$ cat src/rtl/register_file_pkg.sv
// Shared definitions for the architectural register file: address width,
// the hardwired-zero index and the sweep/ready state encoding.
package register_file_pkg;

    localparam int REG_ADDR_W = 5;
    localparam int REG_ZERO   = 0;

    typedef enum logic {
        RF_INIT  = 1'b0,
        RF_READY = 1'b1
    } rf_state_t;

endpackage

$ cat src/rtl/register_file_read_port.sv
// One combinational read port: zero forcing for r0, out-of-range indices and
// the INIT sweep, plus the write-through bypass when REGFILE_BYPASS_EN is set.
module rf_read_port
    import register_file_pkg::*;
#(
    parameter int WIDTH    = 16,
    parameter int NUM_REGS = 32,
    parameter int ADDR_W   = REG_ADDR_W
) (
    output logic [WIDTH-1:0]  rd_data,
    input  logic [ADDR_W-1:0] rd_addr,
    input  logic [WIDTH-1:0]  stored,
    input  logic              init_busy
`ifdef REGFILE_BYPASS_EN
    ,
    input  logic              reg_wen,
    input  logic [ADDR_W-1:0] wr_reg,
    input  logic [WIDTH-1:0]  wr_data
`endif
);

    localparam logic [ADDR_W:0] NUM_REGS_W = (ADDR_W+1)'(NUM_REGS);

    logic addr_ok;

    assign addr_ok = (rd_addr != ADDR_W'(REG_ZERO)) && ({1'b0, rd_addr} < NUM_REGS_W);

    always_comb begin
        rd_data = '0;
        if (!init_busy && addr_ok) begin
            rd_data = stored;
`ifdef REGFILE_BYPASS_EN
            // addr_ok already excludes r0 and out-of-range targets for the bypass
            if (reg_wen && (wr_reg == rd_addr)) begin
                rd_data = wr_data;
            end
`endif
        end
    end

endmodule

$ cat src/rtl/register_file.sv
// Architectural register file: r0 hardwired to zero, zeroing sweep after reset,
// two combinational read ports. Optional write-through bypass: REGFILE_BYPASS_EN.
module register_file
    import register_file_pkg::*;
#(
    parameter int WIDTH    = 16,
    parameter int NUM_REGS = 32,
    parameter int ADDR_W   = REG_ADDR_W
) (
    input  logic              clk,
    input  logic              rst,
    input  logic              reg_wen,
    input  logic [ADDR_W-1:0] wr_reg,
    input  logic [WIDTH-1:0]  wr_data,
    input  logic [ADDR_W-1:0] rd_addr_a,
    input  logic [ADDR_W-1:0] rd_addr_b,
    output logic [WIDTH-1:0]  rd_data_a,
    output logic [WIDTH-1:0]  rd_data_b,
    output logic              init_busy
);

    localparam int IDX_W = (NUM_REGS > 1) ? $clog2(NUM_REGS) : 1;
    localparam logic [ADDR_W-1:0] LAST_IDX   = ADDR_W'(NUM_REGS - 1);
    localparam logic [ADDR_W:0]   NUM_REGS_W = (ADDR_W+1)'(NUM_REGS);
    localparam logic ST_INIT  = RF_INIT;
    localparam logic ST_READY = RF_READY;

    logic [WIDTH-1:0]  regs [NUM_REGS];
    logic              state;
    logic [ADDR_W-1:0] init_ptr;
    logic              wr_ok;

    always_ff @(posedge clk) begin
        if (rst) begin
            state    <= ST_INIT;
            init_ptr <= ADDR_W'(1);
        end else if (state == ST_INIT) begin
            // Pointer parks on the last index so it can never wrap
            if (init_ptr == LAST_IDX) begin
                state <= ST_READY;
            end else begin
                init_ptr <= init_ptr + 1'b1;
            end
        end
    end

    assign init_busy = (state == ST_INIT);

    assign wr_ok = reg_wen && (state == ST_READY) &&
                   (wr_reg != ADDR_W'(REG_ZERO)) && ({1'b0, wr_reg} < NUM_REGS_W);

    // Storage has no reset; the sweep is what clears it
    always_ff @(posedge clk) begin
        if (state == ST_INIT) begin
            regs[init_ptr[IDX_W-1:0]] <= '0;
        end else if (wr_ok) begin
            regs[wr_reg[IDX_W-1:0]] <= wr_data;
        end
    end

    rf_read_port #(
        .WIDTH    (WIDTH),
        .NUM_REGS (NUM_REGS),
        .ADDR_W   (ADDR_W)
    ) u_port_a (
        .rd_data   (rd_data_a),
        .rd_addr   (rd_addr_a),
        .stored    (regs[rd_addr_a[IDX_W-1:0]]),
        .init_busy (init_busy)
`ifdef REGFILE_BYPASS_EN
        ,
        .reg_wen   (reg_wen),
        .wr_reg    (wr_reg),
        .wr_data   (wr_data)
`endif
    );

    rf_read_port #(
        .WIDTH    (WIDTH),
        .NUM_REGS (NUM_REGS),
        .ADDR_W   (ADDR_W)
    ) u_port_b (
        .rd_data   (rd_data_b),
        .rd_addr   (rd_addr_b),
        .stored    (regs[rd_addr_b[IDX_W-1:0]]),
        .init_busy (init_busy)
`ifdef REGFILE_BYPASS_EN
        ,
        .reg_wen   (reg_wen),
        .wr_reg    (wr_reg),
        .wr_data   (wr_data)
`endif
    );

endmodule

$ cat config.mk
export PLATFORM = asap7
export DESIGN_NAME = register_file
export DESIGN_NICKNAME = d
export VERILOG_FILES = /design/src/rtl/register_file_pkg.sv /design/src/rtl/register_file_read_port.sv /design/src/rtl/register_file.sv
export SDC_FILE = /design/constraint.sdc
export NUM_CORES = 1
export LEC_CHECK = 0
export BUFFER_PORTS_ARGS = -buffer_cell BUFx2_ASAP7_75t_R
export CAP_MARGIN = 20
export CORE_MARGIN = 1
export CORE_UTILIZATION = 46
export CORNER = BC
export DETAILED_ROUTE_END_ITERATION = 7
export GPL_TIMING_DRIVEN = 0
export SLEW_MARGIN = 30
export SYNTH_ARGS = -nofsm -noshare
export SYNTH_HDL_FRONTEND = slang
export SYNTH_HIERARCHICAL = 1
export SYNTH_MINIMUM_KEEP_SIZE = 0
export SYNTH_SLANG_ARGS = --single-unit
$ cat constraint.sdc
# times in ps, capacitances in fF
create_clock -name clk -period 441 [get_ports clk]
set_input_delay 22.05 -clock clk [delete_from_list [all_inputs] [get_ports clk]]
set_output_delay 22.05 -clock clk [all_outputs]
set_load 2 [all_outputs]
==> impl_metrics.toml, run 1 <==
[run]
maxCapViolCount = 0

[floorplanning]
rows = 116
die_h_um = 33.5
start_util_pct = 46.3
pin_count = 67
dieArea_sq_um = 1120
core_sq_um = 984
die-width_um = 33.5

[logic_synthesis]
seq_area_frac_synth_pct = 33.1
yosysTopAreaCellShare_pct = 33.1
synth_cell_types = 45
syn_area_per_cell_sq_um = 0.123
async_flop_share_pct = 0
netlist_instances = 3714
synth.most_common_cell = "NAND2x1"
synthTopCellsByCount = "NAND2x1, DFFHQNx1, OA211x2"
yosys_warnings = 34
synth_area_leaders = "DFFHQNx1, NAND2x1, OA211x2, OAI21x1, OR3x1"
synth-seq-cells = 518
synth.cell_area_sq_um = 456
yosys.area.top_type = "DFFHQNx1"
synth-main-ff-cell = "DFFHQNx1"
syn-num-nets = 3748

[detailed_routing]
wire_per_inst_um = 5.00
ant_nets = 0
drt_iter0_markers = 1396
drt-total-wl_um = 21100
vias = 42300
drcViolationCount = 0
viasPerCell = 10.0
dr.pass1.iters = 5

[clock_network]
root_buffer = "BUFx8"
clock_path_buffers = 3
post_cts_resized = 0
clk_latency_ps = 85
clkTransAtPathRegs_ps = 16
cts.sink_count = 518
cts_tree = "built"
cts_made_buffers = 29
cts_htree_levels = 1

[sta]
slew_viol_final = 0
rsz0062_at_grt = "no"
clock.fmax_ghz = 2.94
min_period_ps = 340
final-setup-viol-count = 0
worst_slew_pin_slew_ps = 140
fin_setup_tns_ps = 0
finalCritPeriodShare_pct = 77.1
final_hold_viol_count = 0
fin_skew_ps = 13.5
maxSlewHeadroom_pct = 56.4

[power]
pwr-share-comb_pct = 20.0
p_clk_share_pct = 31.4
seqPwrFrac_pct = 48.6
p_sw_share_pct = 31.5
switchingPower_mw = 1.46
power_density_nw_per_um2 = 9440
internal-power_mw = 3.17
p_leak_nw = 340
ir_worst_vdd_v = 0.00595

[place]
gp_congestion = 0.823
io_buffers = 64
hpwl_um = 16300

[worst_setup_path]
worstPathArrival_ps = 318
start_kind = "input pin"
critPathMaxFanout = 10
crit_path_end_kind = "output pin"
cp.required_ps = 419
crit_type = "in -> out"

[cells_and_area]
syn_to_final_growth_pct = 7.33
final_core_util_pct = 49.7
diodes = 0
drive_gt1_share_pct = 31.1
nets = 3944

[grt]
grt_pass1_wl_um = 27000
grt_max_degree = 26
grt-ovfl-total = 0
track_usage_pct = 21.6
grt_pass1_vias = 33500

[status]
outcome = "finished, final reports clean"

[min_path]
hold_class = "in -> reg"
-- kinds of logic (layout without fill, tap and decap cells) --
kind of cell,count (synthesis),count (layout),share of synthesized area (%)
buf+inv,669,887,9.73
simple gates,1419,1419,29.0
compound gates,1107,1107,28.1
xor+xnor,1,1,0.0352
flops,518,518,33.1
-- layout by cell type, fill, tap and decap left out, types with 13 or more instances in the layout --
| cell type | count |
|---|---|
| NAND2x1 | 560 |
| DFFHQNx1 | 518 |
| BUFx2 | 471 |
| OA211x2 | 404 |
| OR3x1 | 296 |
| OAI21x1 | 257 |
| INVx1 | 255 |
| AND4x1 | 188 |
| AOI21x1 | 188 |
| OR4x1 | 139 |
| AO21x1 | 118 |
| BUFx3 | 83 |
| AND3x1 | 72 |
| NOR2x1 | 51 |
| AO33x2 | 47 |
| AND2x2 | 37 |
| OA21x2 | 32 |
| BUFx16f | 26 |
| AO221x1 | 21 |
| AND3x2 | 20 |
| BUFx6f | 15 |
| AND5x1 | 14 |
| BUFx4f | 13 |
| NAND2x2 | 13 |
-- what timing repair did --
action / CTS / global route
setup endpoints to repair: 0 / 0
hold endpoints to repair: 143 / 0
hold buffers: 101 / 0
setup buffers: 0 / 0
-- registers in the layout (all words and copies together), names as in the netlist --
register and count:
regs 512, state 1, init_ptr 5
-- critical path: stages --
cell and delay, ps:
BUFx2 14, BUFx2 22, BUFx3 24, BUFx2 35, BUFx2 44, NAND2x1 9
OA211x2 32, OR4x1 36, AO221x1 28, AND3x1 14, BUFx2 16
-- final timing paths --
path | to | cells after the start | start | slack, ps
worst max-delay path | rd_data_a[0] | 11 | rd_addr_a[1] | 101
worst min-delay path | regs[19][1]$_DFFE_PP_ | 6 | wr_reg[2] | 9
worst max register to register | regs[9][5]$_DFFE_PP_ | 8 | state$_SDFF_PP0_ | 110
worst min register to register | regs[13][6]$_DFFE_PP_ | 1 | regs[13][6]$_DFFE_PP_ | 35
-- power groups by stage --
stage / Combinational (mW) / Sequential (mW) / Clock, mW
after global routing: 0.924 / 2.25 / 1.49
after global placement: 0.868 / 2.30 / 0
after detailed placement: 0.869 / 2.30 / 0
final: 0.924 / 2.25 / 1.45
after CTS: 0.885 / 2.24 / 1.44
after floorplan: 0.680 / 2.25 / 0
-- final cells by class --
class | instances | area, sq um
repair buffers | 165 | 12.0
fillers | 5429 | 495
well taps | 291 | 8.49
clock inverters | 12 | 1.66
flip-flops and latches | 518 | 151
plain buffers | 413 | 33.2
multi-input cells | 2527 | 261
inverters | 256 | 11.2
clock buffers | 41 | 11.3
-- per-stage QoR --
step,cells,hold slack [ps],power [mW],setup slack [ps],instance area [sq um]
after detailed placement,4069,33.8,3.17,118,469
after CTS,4223,2.71,4.57,111,490
after floorplan,3714,17.3,2.93,194,456
after global routing,4223,8.04,4.66,106,490
final,4223,8.73,4.62,101,490
after global placement,4069,33.6,3.17,117,469
-- per-layer routing --
layer	up-vias	routed length (um)	track usage, %
M3	4627	9210	40.2
M1	13700	-	-
M6	20	130	0.899
M4	826	3530	11.1
M7	-	90	0.736
M5	84	1580	9.59
M2	23000	6560	44.7
Note: power is estimated with default switching activity, not from simulation.
==> run 2: changes to the inputs <==
--- a/config.mk
+++ b/config.mk
@@ -5,6 +5,7 @@
 export SDC_FILE = /design/constraint.sdc
 export NUM_CORES = 1
 export LEC_CHECK = 0
+export ABC_AREA = 1
 export BUFFER_PORTS_ARGS = -buffer_cell BUFx2_ASAP7_75t_R
 export CAP_MARGIN = 20
 export CORE_MARGIN = 1
==> constraint.sdc (replaced) <==
# times in ps, capacitances in fF
create_clock -name clk -period 330 [get_ports clk]
set_input_delay 16.5 -clock clk [delete_from_list [all_inputs] [get_ports clk]]
set_output_delay 16.5 -clock clk [all_outputs]
set_load 2 [all_outputs]
==> run 2 against run 1 <==
Net effect:
- largest cell class unchanged
- highest routed layer unchanged
- wire length is 15% higher
- die area is 26% higher
- hold slack worse by 1.8 ps
==> impl_metrics.toml, run 2 <==
[clock_network]
clkTransAtPathRegs_ps = 15
clk_latency_ps = 86
cts_tree = "built"
cts_made_buffers = 30
clock_path_buffers = 3
cts_htree_levels = 1
cts.sink_count = 518
root_buffer = "BUFx8"

[worst_setup_path]
cp.required_ps = 314
r2r_cells = 12
start_kind = "input pin"
critPathMaxFanout = 10
crit_type = "in -> out"
r2r-end = "regs[20][8]$_DFFE_PP_"
r2r_setup_slack_ps = 29
crit_path_end_kind = "output pin"
worstPathArrival_ps = 293
worstReg2RegStart = "state$_SDFF_PP0_"

[detailed_routing]
drt-total-wl_um = 24200
ant_nets = 0
drcViolationCount = 0
viasPerCell = 9.17
dr.pass1.iters = 7
drt_iter0_markers = 811
wire_per_inst_um = 4.58
vias = 48300

[min_path]
hold_class = "in -> reg"
holdPathEnd = "regs[6][2]$_DFFE_PP_"
min-delay-start = "wr_data[2]"
whs_path_depth = 7

[cells_and_area]
layout_commonest_cell = "OAI21x1"
syn_to_final_growth_pct = 5.83
final_core_util_pct = 49.1
diodes = 0
drive_gt1_share_pct = 21.9
largest_reg_flops = 512
mostFrequentLayoutCells = "OAI21x1, INVx1, NAND2x1"
nets = 4951
fillers = 6937

[logic_synthesis]
synth_area_leaders = "DFFHQNx1, OAI21x1, NAND3x1, AOI21x1, NAND2x1"
seq_area_frac_synth_pct = 25.9
yosys.area.top_type = "DFFHQNx1"
synth.cell_area_sq_um = 583
yosys_warnings = 34
yosysTopAreaCellShare_pct = 25.9
synth.most_common_cell = "OAI21x1"
netlist_instances = 4742
synth-seq-cells = 518
synthTopCellsByCount = "OAI21x1, INVx1, NAND2x1"
async_flop_share_pct = 0
syn-num-nets = 4776
synth_cell_types = 28
synth-main-ff-cell = "DFFHQNx1"
syn_area_per_cell_sq_um = 0.123

[run]
maxCapViolCount = 0

[sta]
final_hold_viol_count = 0
maxSlewHeadroom_pct = 58.0
min_period_ps = 309
rsz0062_at_grt = "no"
worst_slew_pin_slew_ps = 135
slew_viol_final = 0
fin_skew_ps = 10.4
clock.fmax_ghz = 3.23
fin_setup_tns_ps = 0
final-setup-viol-count = 0
finalCritPeriodShare_pct = 93.7

[place]
io_buffers = 65
gp_congestion = 0.748
hpwl_um = 18200

[grt]
grt-ovfl-total = 0
grt_pass1_vias = 38800
track_usage_pct = 19.9
grt_max_degree = 25
grt_pass1_wl_um = 31200

[floorplanning]
start_util_pct = 46.4
pin_count = 67
die_h_um = 37.6
rows = 131
core_sq_um = 1260
die-width_um = 37.6
dieArea_sq_um = 1410

[power]
power_density_nw_per_um2 = 9420
ir_worst_vdd_v = 0.00546
p_total_mw = 5.81
p_leak_nw = 383

[status]
outcome = "finished, final reports clean"
## run 2: final cells by class
| class | count | area [sq um] | share of cell area (%) |
|---|---|---|---|
| clock inverters | 10 | 1.24 | 0.201 |
| plain buffers | 478 | 42.0 | 6.82 |
| flip-flops and latches | 518 | 151 | 24.5 |
| multi-input cells | 3184 | 365 | 59.2 |
| well taps | 328 | 9.56 | 1.55 |
| inverters | 562 | 24.6 | 4.00 |
| clock buffers | 46 | 12.7 | 2.05 |
| repair buffers | 143 | 10.5 | 1.70 |
## run 2: power breakdown
group	leakage (nW)	total [mW]	switching (mW)	internal, mW
clock	13.4	2.11	0.989	1.12
combinational	285	1.31	0.935	0.378
sequential	85.5	2.39	0.0119	2.38
total	383	5.81	1.94	3.87
## run 2: critical path, stage by stage
cell and delay (ps):
BUFx2 12, BUFx2 19, BUFx2 28, BUFx2 35, BUFx2 46, AOI21x1 17
OAI21x1 11, AOI21x1 18, OAI21x1 20, NAND2x1 22, INVx1 10, NOR2x1 8
BUFx2 17
## run 2: worst max path at each step
stage                      from                     end  slack (ps)  cells after the start
2_1_floorplan  state$_SDFF_PP0_  regs[16][10]$_DFFE_PP_          77                     12
3_3_place_gp   state$_SDFF_PP0_   regs[20][9]$_DFFE_PP_          -2                     12
3_5_place_dp   state$_SDFF_PP0_   regs[20][8]$_DFFE_PP_          -3                     12
4_1_cts        state$_SDFF_PP0_  regs[20][14]$_DFFE_PP_           6                     12
5_1_grt        state$_SDFF_PP0_  regs[20][12]$_DFFE_PP_          18                     12
6_report           rd_addr_b[0]            rd_data_b[5]          21                     13
## run 2: per-layer routing
metal	global-route usage [%]	routed length [um]
M4	8.49	3310
M6	0.489	108
M5	6.37	1270
M7	0.0316	10
M3	39.5	11300
M2	42.7	8120
## run 2: timing repair
item	4_1_cts	5_1_grt
resized for setup	1	0
hold buffers	75	0
hold endpoints to repair	38	0
setup buffers	0	3
endpoints found under the setup margin	71	8
## run 2: metrics by stage
step | instance area, sq um | setup slack, ps | instances | hold WS (ps)
2_1_floorplan | 583 | 76.9 | 4742 | 29.4
3_3_place_gp | 597 | -2.24 | 5135 | 32.6
3_5_place_dp | 597 | -2.88 | 5135 | 32.9
4_1_cts | 616 | 5.99 | 5266 | 0.227
5_1_grt | 617 | 17.9 | 5269 | 2.13
6_report | 617 | 20.9 | 5269 | 6.92
## run 2: cells by family (layout without fill, tap and decap cells)
| family | after synthesis | in the layout | share of synthesized area [%] |
|---|---|---|---|
| AND/OR/NAND/NOR | 1267 | 1267 | 26.8 |
| AO/OA/AOI/OAI | 1917 | 1917 | 35.8 |
| buffers and inverters | 1040 | 1239 | 11.4 |
| flip-flops | 518 | 518 | 25.9 |
==> run 3: changes to the inputs <==
--- a/config.mk
+++ b/config.mk
@@ -9,10 +9,11 @@
 export BUFFER_PORTS_ARGS = -buffer_cell BUFx2_ASAP7_75t_R
 export CAP_MARGIN = 20
 export CORE_MARGIN = 1
-export CORE_UTILIZATION = 46
+export CORE_UTILIZATION = 30
 export CORNER = BC
 export DETAILED_ROUTE_END_ITERATION = 7
 export GPL_TIMING_DRIVEN = 0
+export REMOVE_ABC_BUFFERS = 1
 export SLEW_MARGIN = 30
 export SYNTH_ARGS = -nofsm -noshare
 export SYNTH_HDL_FRONTEND = slang
==> run 3 against run 2 <==
Net effect:
- first-iteration DRC count down 17%
- power up 7.2%
- largest cell class unchanged
- flip-flop and latch count unchanged
- global-route usage down 11 points
- cell count down 3.2%
- critical path depth up 1
- clock power up 12%
- largest power group unchanged
- the flow now finishes with violations (setup timing)
- count of clock-buffer cells in the layout down 1
- die area up 50%
==> impl_metrics.toml, run 3 (synthesis results as in run 2) <==
[sta]
final_hold_viol_count = 0
fin_skew_ps = 8.87
clock.fmax_ghz = 2.85
fin_ws_ps = -21.2
maxSlewHeadroom_pct = 32.5
min_period_ps = 351
final-setup-viol-count = 38
worst_slew_pin_slew_ps = 216
fin_setup_tns_ps = -356
whs_ps = 8.95
finalCritPeriodShare_pct = 106
slew_viol_final = 0

[grt]
track_usage_pct = 9.30
m3_usage_pct = 21.0
busiest_layer = "M2"
grt.m4_usage_pct = 0.947
grt-ovfl-total = 0
grt_pass1_wl_um = 24200
grt_max_degree = 78
grt_pass1_vias = 38600
use_m2_pct = 21.4

[floorplanning]
core_sq_um = 1930
rows = 162
dieArea_sq_um = 2120
start_util_pct = 30.3
die_h_um = 46.1
pin_count = 67
die-width_um = 46.1

[power]
p_sw_share_pct = 29.7
switchingPower_mw = 1.85
ir_worst_vdd_v = 0.00515
seqPwrFrac_pct = 38.4
p_clk_share_pct = 38.1
pwr-share-comb_pct = 23.6
internal-power_mw = 4.38
power_density_nw_per_um2 = 9580
p_leak_nw = 443

[cells_and_area]
fillers = 8303
drive_gt1_share_pct = 18.5
syn_to_final_growth_pct = 11.6
fin_area_sq_um = 650
regArea_sq_um = 151
layout_commonest_cell = "OAI21x1"
nets = 4708
multiInputGateArea_sq_um = 367
largest_reg_flops = 512
mostFrequentLayoutCells = "OAI21x1, NAND2x1, INVx1"
diodes = 0
final_core_util_pct = 33.8

[detailed_routing]
wl_m3_um = 9090
wire_per_inst_um = 3.38
dr.pass1.iters = 5
dr_wl_m4_um = 1690
ant_nets = 0
drcViolationCount = 0
vias = 44300
viasPerCell = 8.68
drt_iter0_markers = 675
wl_m2_um = 6110
drt-total-wl_um = 17200

[place]
gp_congestion = 0.529
io_buffers = 66
hpwl_um = 10400
pre_cts_ws_ps = -78.9
placed_area_sq_um = 618

[clock_network]
cts_made_buffers = 29
cts_tree = "built"
cts.sink_count = 518
clock_path_buffers = 3
cts_htree_levels = 1
clkTransAtPathRegs_ps = 17
clk_latency_ps = 73
root_buffer = "BUFx16f"

[worst_setup_path]
worstPathArrival_ps = 416
critPathMaxFanout = 24
crit_path_end_kind = "register"
crit_type = "reg -> reg"
start_kind = "register"
cp.required_ps = 395

[run]
maxCapViolCount = 0

[status]
outcome = "finished, violations left"
violations = "setup timing"

[min_path]
hold_class = "in -> reg"
run 3: cell types whose count changed in the layout (fill, tap and decap cells not counted), moves of 5 or more:
| cell | change |
|---|---|
| BUFx10 | +8 |
| BUFx16f | +138 |
| BUFx2 | -384 |
| BUFx24 | +26 |
| BUFx3 | -38 |
| BUFx4 | -5 |
| BUFx4f | -9 |
| BUFx5 | -6 |
| BUFx8 | +21 |
| INVx1 | -12 |
| NAND2x1 | -7 |
| NAND2x2 | +7 |
| NAND3x1 | -8 |
| NAND3x2 | +8 |
run 3: final cells by class:
cell class | count | share of cell area, %
repair inverters | 2 | 0.0359
well taps | 406 | 1.82
repair buffers | 377 | 12.0
clock inverters | 6 | 0.128
multi-input cells | 3184 | 56.4
flip-flops and latches | 518 | 23.2
inverters | 562 | 4.03
clock buffers | 45 | 2.40
run 3: worst paths after layout:
check                                           from                       end  slack (ps)  cells past startpoint
worst max-delay path                state$_SDFF_PP0_     regs[31][9]$_DFFE_PP_         -21                     14
worst min-delay path                             rst  init_ptr[1]$_SDFFE_PP0P_           9                      6
worst max register to register      state$_SDFF_PP0_     regs[31][9]$_DFFE_PP_         -21                     14
worst min register to register  regs[0][6]$_DFFE_PP_      regs[0][6]$_DFFE_PP_          36                      1
run 3: what timing repair did:
item,4_1_cts,5_1_grt
resized for setup,45,38
setup endpoints to repair,461,114
pin swaps,12,19
setup buffers,35,52
hold buffers,6,0
hold endpoints to repair,10,0
gates cloned,18,14
run 3: power groups by stage:
stage | Combinational (mW) | Clock [mW] | Sequential, mW
floorplan | 0.892 | 0 | 2.47
global placement | 1.42 | 0 | 2.47
detailed placement | 1.39 | 0 | 2.47
CTS | 1.43 | 2.37 | 2.39
global route | 1.50 | 2.43 | 2.39
finish | 1.47 | 2.37 | 2.39
run 3: layer usage:
| metal | part of all wire, % | vias to the layer above |
|---|---|---|
| M7 | 0 | - |
| M6 | 0 | 0 |
| M5 | 2.1 | 0 |
| M4 | 9.8 | 234 |
| M3 | 53 | 2908 |
| M2 | 35 | 25600 |
| M1 | - | 15500 |
run 3: stage by stage:
step                cells  power (mW)
floorplan            4264        3.36
detailed placement   4928        3.86
CTS                  5038        6.19
finish               5100        6.23
global route         5100        6.32
global placement     4736        3.89
run 3: critical path, stage by stage (launching register included):
cell      delay, ps
DFFHQNx2         48
BUFx3            22
INVx2            11
AND3x1           23
INVx1            10
OAI21x1           9
NAND2x2          13
INVx2            13
NAND2x2          10
BUFx16f          19
BUFx16f          36
BUFx16f          19
BUFx12f          29
OAI21x1          11
NAND2x1           8
